### src/rtl/allpass_coef_loader_if.sv
// Serial coefficient stream between a coefficient source and allpass_coef_loader.
// The master drives valid/data/last. The slave returns ready.
interface allpass_coef_loader_if #(
    parameter int WIDTH = 16
);
    logic             valid;
    logic             ready;
    logic [WIDTH-1:0] data;
    logic             last;

    modport master (output valid, output data, output last, input  ready);
    modport slave  (input  valid, input  data, input  last, output ready);
endinterface

### src/rtl/allpass_coef_loader.sv
// Shadow-buffers a serial coefficient set and commits it to the filter's packed
// c bus atomically on a sample tick, so the filter never sees a mixed set.
//
// state | meaning
// IDLE  | no set in progress, waiting for the first word
// LOAD  | collecting words into shadow, idx = next slot
// ARMED | full set held, stream stalled, waiting for tick to commit
module allpass_coef_loader #(
    parameter int                    WIDTH  = 16,
    parameter int                    N      = 5,
    parameter logic [WIDTH*N-1:0]    C_INIT = '0
) (
    input  logic                     clk,
    input  logic                     rst_n,
    allpass_coef_loader_if.slave     s,
    input  logic                     tick,
    input  logic                     abort,
    output logic [WIDTH*N-1:0]       c_out,
    output logic                     c_upd,
    output logic                     busy,
    output logic                     err
);
    localparam int              IW       = (N > 1) ? $clog2(N) : 1;
    localparam logic [IW-1:0]   LAST_IDX = IW'(N - 1);

    typedef enum logic [1:0] {IDLE, LOAD, ARMED} state_t;

    state_t           state;
    logic [IW-1:0]    idx;
    logic [WIDTH-1:0] shadow [N];
    logic             xfer;

    assign s.ready = (state != ARMED);
    assign busy    = (state != IDLE);
    assign xfer    = s.valid && s.ready;

    always_ff @(posedge clk or negedge rst_n) begin
        if (!rst_n) begin
            state <= IDLE;
            idx   <= '0;
            c_out <= C_INIT;
            c_upd <= 1'b0;
            err   <= 1'b0;
            for (int k = 0; k < N; k++) shadow[k] <= '0;
        end else begin
            c_upd <= 1'b0;
            err   <= 1'b0;
            // abort outranks everything, including a tick in ARMED
            if (abort) begin
                state <= IDLE;
                idx   <= '0;
            end else begin
                case (state)
                    IDLE, LOAD: begin
                        if (xfer) begin
                            shadow[idx] <= s.data;
                            if (s.last && idx == LAST_IDX) begin
                                state <= ARMED;
                                idx   <= '0;
                            end else if (s.last || idx == LAST_IDX) begin
                                // short or long set: drop it, next word starts afresh
                                err   <= 1'b1;
                                state <= IDLE;
                                idx   <= '0;
                            end else begin
                                state <= LOAD;
                                idx   <= idx + IW'(1);
                            end
                        end
                    end
                    ARMED: begin
                        if (tick) begin
                            for (int k = 0; k < N; k++) c_out[WIDTH*k +: WIDTH] <= shadow[k];
                            c_upd <= 1'b1;
                            state <= IDLE;
                        end
                    end
                    default: begin
                        state <= IDLE;
                        idx   <= '0;
                    end
                endcase
            end
        end
    end
endmodule

### src/flat_wrapper.sv
// flat-port wrapper written by rule: the top's interface ports become plain ports
module allpass_coef_loader_flat 
#(
    parameter int                    WIDTH  = 16,
    parameter int                    N      = 5,
    parameter logic [WIDTH*N-1:0]    C_INIT = '0
)
  (clk, rst_n, tick, abort, c_out, c_upd, busy, err, s_valid, s_data, s_last, s_ready);
  allpass_coef_loader_if #(.WIDTH(WIDTH)) s_i ();
  input  logic clk;
  input  logic rst_n;
  input  logic tick;
  input  logic abort;
  output logic [WIDTH*N-1:0] c_out;
  output logic c_upd;
  output logic busy;
  output logic err;
  input wire logic [$bits(s_i.valid)-1:0] s_valid;
  input wire logic [$bits(s_i.data)-1:0] s_data;
  input wire logic [$bits(s_i.last)-1:0] s_last;
  output wire logic [$bits(s_i.ready)-1:0] s_ready;
  assign s_i.valid = s_valid;
  assign s_i.data = s_data;
  assign s_i.last = s_last;
  assign s_ready = s_i.ready;
  allpass_coef_loader #(.WIDTH(WIDTH), .N(N), .C_INIT(C_INIT)) u_core (.clk(clk), .rst_n(rst_n), .s(s_i), .tick(tick), .abort(abort), .c_out(c_out), .c_upd(c_upd), .busy(busy), .err(err));
endmodule
### config.mk
export PLATFORM = ihp-sg13g2
export DESIGN_NAME = allpass_coef_loader_flat
export DESIGN_NICKNAME = d
export VERILOG_FILES = /design/src/rtl/allpass_coef_loader_if.sv /design/src/rtl/allpass_coef_loader.sv /design/src/flat_wrapper.sv
export SDC_FILE = /design/constraint.sdc
export NUM_CORES = 1
export LEC_CHECK = 0
export CAP_MARGIN = 10
export CORE_MARGIN = 20
export CORE_UTILIZATION = 60
export DETAILED_ROUTE_END_ITERATION = 6
export DONT_BUFFER_PORTS = 1
export PLACE_DENSITY = 0.81
export SLEW_MARGIN = 20
export SYNTH_ARGS = -nofsm -noshare
export SYNTH_HDL_FRONTEND = slang
export SYNTH_SLANG_ARGS = --single-unit
### constraint.sdc
create_clock -name clk -period 1.4 [get_ports clk]
set_clock_uncertainty 0.05 [all_clocks]
set_input_delay 0.28 -clock clk [delete_from_list [all_inputs] [get_ports clk]]
set_output_delay 0.28 -clock clk [all_outputs]
set_load 0.1 [all_outputs]
==> impl_results.md, run 1 <==
* Status: finished with violations
* Failing checks: negative hold slack, max-fanout violations
* Synthesis Warnings at 1
* Ant diodes at 0
* CTS tree: built
* Fin crit period at 1.30 ns
* Synth Instances at 393
* Max-fanout violation count at 1
* R2r endpoint: u_core.c_out[61]
* Port Buffers at 0
* Sink Count at 167
* Commonest non-fill, non-tap cell in the layout: dfrbpq_1
* Power density over the cells at 891 nW/µm²
* DR WL/cell at 39.4 µm
* Setup ws final at 0.0983 ns
* Total track usage at 0.0790
* CP Data Arrival Time at 1.49 ns
* Delay-heaviest family, CP: buffers and inverters
* Std cell rows at 36
* Share of cells above drive strength 1 at 0.163
* Total Wirelength at 19100 µm
* Initial antenna violation count at 0
* Total congestion overflow at 0
* HP Class: in2async
* Fillers at 682
* CP peak stage delay at 0.24 ns
* Detailed placer's ending HPWL at 12500 µm
* Mapped Nets at 415
* Setup crit start: u_core.state[1]
* N_taps at 0
* CTS H-tree lvls at 5
* I/O pins at 106
* Final Core Density at 0.717
* Reg2reg start: u_core.state[1]
* Fin nets at 501
* Crit path depth at 5
* Worst-path fanout max at 8
* Starting Density at 0.625
* Leakage at 0.471 µW
* Root buffer cell: buf_8
* Final setup viols at 0
* Final ANT Viol Nets at 0
* Die ar. at 32900 µm²
* Sequential area share after synthesis at 0.681
* First-pass GRT wire length at 29200 µm
* CTS clk-pin slew, worst paths at 0.03 ns
* WP data required at 1.59 ns
* Worst Setup End Kind: flip-flop
* DR vias/cell at 6.83
* Worst-path cell chain: nand2b_1 > nor3_2 > buf_2 > buf_1 > mux2_1
* R2R depth at 5
* Mean Syn Cell Area at 30.6 µm²
* Area Growth Syn to Fin at 14.6%
* Worst setup path category: reg2reg
* Placed instance area at 11800 µm²
* DRT iter0 DRCs at 139
* TritonRoute pass-1 iters at 4
* Actual slew at the worst max-slew pin at 0.489 ns
* Worst setup endpoint: u_core.c_out[61]
* Worst path buffer plus inverter count at 2
* Longest Clk Path Bufs at 3
* DR vias at 3304
* CTS Buf Count at 49
* Peak VDD IR at 5.15 mV
* Core area at 19200 µm²
* Critical Path Start Type: flip-flop
* Maxcap violations at 0
* Final Max Tran Viols at 0
* Largest net degree at the start of global routing at 168
* R2r setup slk at 0.1 ns
* Fmax at 768 MHz
* Yosys cell types at 30
* Rel. slew slack at 0.805
* RePlAce Congestion at 0.528
* Slowest CP cell: dfrbpq_1
* Syn Std Cell Area at 12000 µm²
* Design Area, Final at 13800 µm²
* Vert. Die Dim at 181 µm
* Post-route setup TNS at 0 ns
* Hold Violations, Final at 56
* Worst-skew pair later-pin latency at 0.36 ns
* Unrepaired setup endpoints after global routing: false
* Number of global-route vias before repair at 3766
* Pre-CTS WS at 0.0987 ns
* Final hold slack at -0.0192 ns
* Fin crit share at 0.930
* Die W at 181 µm
* Commonest cells after routing, fill and taps aside: 167 x dfrbpq_1, 154 x mux2_1, 34 x buf_8
* #FFs+latches synth at 167
* Number of remaining DRC errors at 0
-- Yosys cell counts --
master,instances,share of area
buf_1,1,0.00060
and3_1,1,0.0011
a21oi_1,2,0.0015
or2_1,1,0.00076
nand4_1,3,0.0027
nor2_1,1,0.00060
nand3_1,2,0.0015
xor2_1,1,0.0012
o21ai_1,2,0.0015
mux2_2,6,0.010
nand2b_1,2,0.0015
nor3_1,4,0.0030
a22oi_1,1,0.00090
and2_1,4,0.0030
nor3_2,1,0.0014
mux2_1,154,0.23
nor2b_1,3,0.0023
buf_2,1,0.00076
nor2_2,1,0.00091
dfrbpq_1,167,0.68
buf_16,1,0.0038
nand2b_2,1,0.0012
buf_4,3,0.0036
inv_1,4,0.0018
nand2_1,5,0.0030
buf_8,17,0.033
nand2_2,1,0.00091
nor4_1,1,0.00091
or3_2,1,0.0012
or2_2,1,0.00091
-- cell type report --
class	count	area, µm²	area share
repair buffers	58	713	0.0518
multi-input cells	199	3310	0.240
clock buffers	49	1500	0.109
clock inverters	7	38.1	0.00277
inverters	4	21.8	0.00158
flip-flops and latches	167	8180	0.594
-- registers in the layout, indices dropped and copies added (netlist names) --
signal         flops
u_core.c_out      80
u_core.shadow     80
u_core.idx         3
u_core.state       2
u_core.c_upd       1
u_core.err         1
-- logic make-up after synthesis --
family,Yosys count,share of synthesized area
AND/OR/NAND/NOR,33,0.0269
AO/OA/AOI/OAI,5,0.00393
multiplexers,160,0.243
flip-flops,167,0.681
XOR/XNOR,1,0.00121
buffers and inverters,27,0.0440
-- worst min-delay path by stage --
stage | from | depth (start not counted) | endpoint
floorplan | u_core.shadow[16] | 1 | u_core.c_out[48]
detailed placement | u_core.shadow[66] | 1 | u_core.c_out[2]
CTS | s_data[5] | 1 | u_core.shadow[69]
global route | rst_n | 0 | u_core.state[1]
finish | rst_n | 0 | u_core.state[1]
global placement | u_core.shadow[29] | 1 | u_core.c_out[61]
-- power by group --
part,total [µW],switching (µW),internal (µW)
clock network,4950,1550,3400
registers,7020,140,6880
logic,293,89.1,204
-- routing by layer --
| metal | global-route usage | vias to the layer above | wire length, µm |
|---|---|---|---|
| Metal3 | 0.133 | 20 | 9130 |
| Metal5 | 0 | - | 0 |
| Metal4 | 0 | 0 | 122 |
| Metal2 | 0.190 | 1584 | 9800 |
| Metal1 | - | 1700 | - |
-- worst register-to-register path, stage delays in order (launching register included) --
cell	delay [ns]
dfrbpq_1	0.24
nand2b_1	0.12
nor3_2	0.13
buf_2	0.18
buf_1	0.24
mux2_1	0.22
-- repair_timing --
action                                  in CTS  in global routing
setup buffers                                0                  0
hold endpoints to repair                    79                  3
endpoints found under the setup margin       1                  7
hold buffers                                23                  3
resized for setup                            1                  2
-- metrics by stage --
step	cells	power, µW
final	484	12300
after global routing	484	12600
after CTS	481	12300
after detailed placement	402	7300
after global placement	402	7280
after floorplan	393	7250
(Power assumes the default switching activity.)
==> inputs of run 2 (changes only) <==
- CTS_BUF_LIST: unset -> sg13g2_buf_16
- SLEW_MARGIN: 20 -> unset
==> run 2 against run 1 <==
Critical path depth unchanged. Non-clock buffer count is 25 lower. Critical endpoint unchanged. Total power grew 16%. Global-route usage shrank 0.16 points. Sequential power about the same. Largest power group unchanged. Clock power is 40% higher. The run ends with max-fanout violations unresolved.
==> impl_results.md, run 2 (synthesis gave the netlist of run 1 again) <==
* Worst-path fanout max at 8 (unchanged)
* R2R depth at 5 (unchanged)
* Largest net degree at the start of global routing at 168 (unchanged)
* Total congestion overflow at 0 (unchanged)
* Design Area, Final at 14100 µm² (+2.2%)
* Critical Path Start Type: flip-flop
* Worst setup path category: reg2reg
* Final ANT Viol Nets at 0 (unchanged)
* Port Buffers at 0 (unchanged)
* CTS Buf Count at 49 (unchanged)
* Die W at 181 µm (unchanged)
* R2r setup slk at 0.11 ns (about the same)
* Slowest CP cell: dfrbpq_1
* Hold Violations, Final at 0 (-100%)
* Ant diodes at 0 (unchanged)
* Unrepaired setup endpoints after global routing: false
* CTS H-tree lvls at 5 (unchanged)
* Area Growth Syn to Fin at 17.1%
* Commonest cells after routing, fill and taps aside: 167 x dfrbpq_1, 154 x mux2_1, 49 x buf_16
* Maxcap violations at 0 (unchanged)
* Worst-skew pair later-pin latency at 0.28 ns (-0.08 ns)
* DR WL/cell at 40.9 µm (+3.9%)
* Rel. slew slack at 0.805 (about the same)
* Total Wirelength at 18800 µm (-1.5%)
* Starting Density at 0.625 (unchanged)
* Total track usage at 0.0775 (-0.00160)
* CTS clk-pin slew, worst paths at 0.02 ns (about the same)
* Final setup viols at 0 (unchanged)
* N_taps at 0 (unchanged)
* First-pass GRT wire length at 28700 µm (-1.6%)
* Fin crit period at 1.29 ns (-0.0115 ns)
* Share of cells above drive strength 1 at 0.170 (+0.00671)
* Worst hold start: abort
* Commonest non-fill, non-tap cell in the layout: dfrbpq_1
* Delay-heaviest family, CP: buffers and inverters
* Power density over the cells at 1010 nW/µm² (+13%)
* Inst Count DP at 402 (unchanged)
* Sink Count at 167 (unchanged)
* DR vias/cell at 7.04 (+3.1%)
* Core area at 19200 µm² (unchanged)
* Final Max Tran Viols at 0 (unchanged)
* CTS tree: built
* Actual slew at the worst max-slew pin at 0.489 ns (-0.000686 ns)
* Std cell rows at 36 (unchanged)
* Vert. Die Dim at 181 µm (unchanged)
* Fin nets at 476 (-5.0%)
* RePlAce Congestion at 0.528 (unchanged)
* Non-Filler Instances at 459 (-5.2%)
* Worst path buffer plus inverter count at 2 (unchanged)
* Final Core Density at 0.733 (+0.0158)
* Placed instance area at 11800 µm² (unchanged)
* Number of global-route vias before repair at 3627 (-3.7%)
* Worst Setup End Kind: flip-flop
* Reg2reg start: u_core.state[1]
* TritonRoute pass-1 iters at 4 (unchanged)
* Hold Path End: u_core.err
* WHS Path Cells at 1
* Longest Clk Path Bufs at 3 (unchanged)
* WP data required at 1.51 ns (-0.08 ns)
* Peak VDD IR at 7.98 mV (+55%)
* Status: finished with violations
* DR vias at 3230 (-2.2%)
* R2r endpoint: u_core.c_out[61]
* Fin crit share at 0.922 (-0.00821)
* Fmax at 775 MHz (+0.89%)
* Top Registers: u_core.c_out x80, u_core.shadow x80, u_core.idx x3
* CP peak stage delay at 0.24 ns (about the same)
* Detailed placer's ending HPWL at 12500 µm (unchanged)
* Failing checks: max-fanout violations
* Die ar. at 32900 µm² (unchanged)
* Worst-path cell chain: nand2b_1 > nor3_2 > buf_2 > buf_1 > mux2_1
* Root buffer cell: buf_16
* Number of remaining DRC errors at 0 (unchanged)
* I/O pins at 106 (unchanged)
* DRT iter0 DRCs at 109 (-22%)
* Initial antenna violation count at 0 (unchanged)
* Post-CTS setup buffer count at 0 (unchanged)
* Leakage at 0.466 µW (-1.0%)
* Post-route setup TNS at 0 ns (unchanged)
* HP Class: in2reg
* CP Data Arrival Time at 1.40 ns (-0.09 ns)
* Max-fanout violation count at 1 (unchanged)
-- run 2: how the worst max path moves through the flow --
stage          slack, ns  cells after the start           endpoint            start
2_1_floorplan      -0.08                      6    u_core.c_out[0]  u_core.state[1]
3_3_place_gp        0.15                      5  u_core.shadow[47]  u_core.state[1]
3_5_place_dp         0.1                      5  u_core.shadow[34]  u_core.state[1]
4_1_cts             0.07                      5  u_core.shadow[34]  u_core.state[1]
5_1_grt             0.02                      5  u_core.shadow[50]  u_core.state[1]
6_report            0.11                      5   u_core.c_out[61]  u_core.state[1]
-- run 2: where the power goes --
part | switching, µW | total [µW] | internal [µW]
logic | 65.6 | 233 | 168
clock network | 1830 | 6910 | 5080
registers | 145 | 7030 | 6890
-- run 2: area by class of cell --
class	count	area (µm²)
Sequential cell	167	8180
Fill cell	648	5140
Multi-Input combinational cell	199	3310
Clock buffer	49	2220
Timing Repair Buffer	33	298
Clock inverter	7	38.1
Inverter	4	21.8
-- run 2: repair_timing --
action / 4_1_cts / 5_1_grt
resized for setup: 0 / 1
hold buffers: 0 / 1
hold endpoints to repair: 0 / 2
setup endpoints to repair: 0 / 4
-- run 2: per-layer routing --
| layer | wire [µm] | global-route usage | up-vias |
|---|---|---|---|
| Metal4 | 56 | 0 | 0 |
| Metal5 | 0 | 0 | - |
| Metal3 | 8830 | 0.128 | 15 |
| Metal1 | - | - | 1656 |
| Metal2 | 9880 | 0.189 | 1559 |
-- run 2: worst reg2reg max path: cells and delay by family (launching register included) --
family,cells,stage delay (ns)
buffers and inverters,2,0.41
AND/OR/NAND/NOR,2,0.24
multiplexers,1,0.22
flip-flops,1,0.24
-- run 2: per-stage QoR --
step	power [µW]	hold slack, ns	setup slack, ns
floorplan	7250	0.249	-0.0752
global placement	7280	0.255	0.148
detailed placement	7300	0.257	0.0987
CTS	14200	0.000492	0.0747
global route	14500	0.00145	0.0212
finish	14200	0.00974	0.110
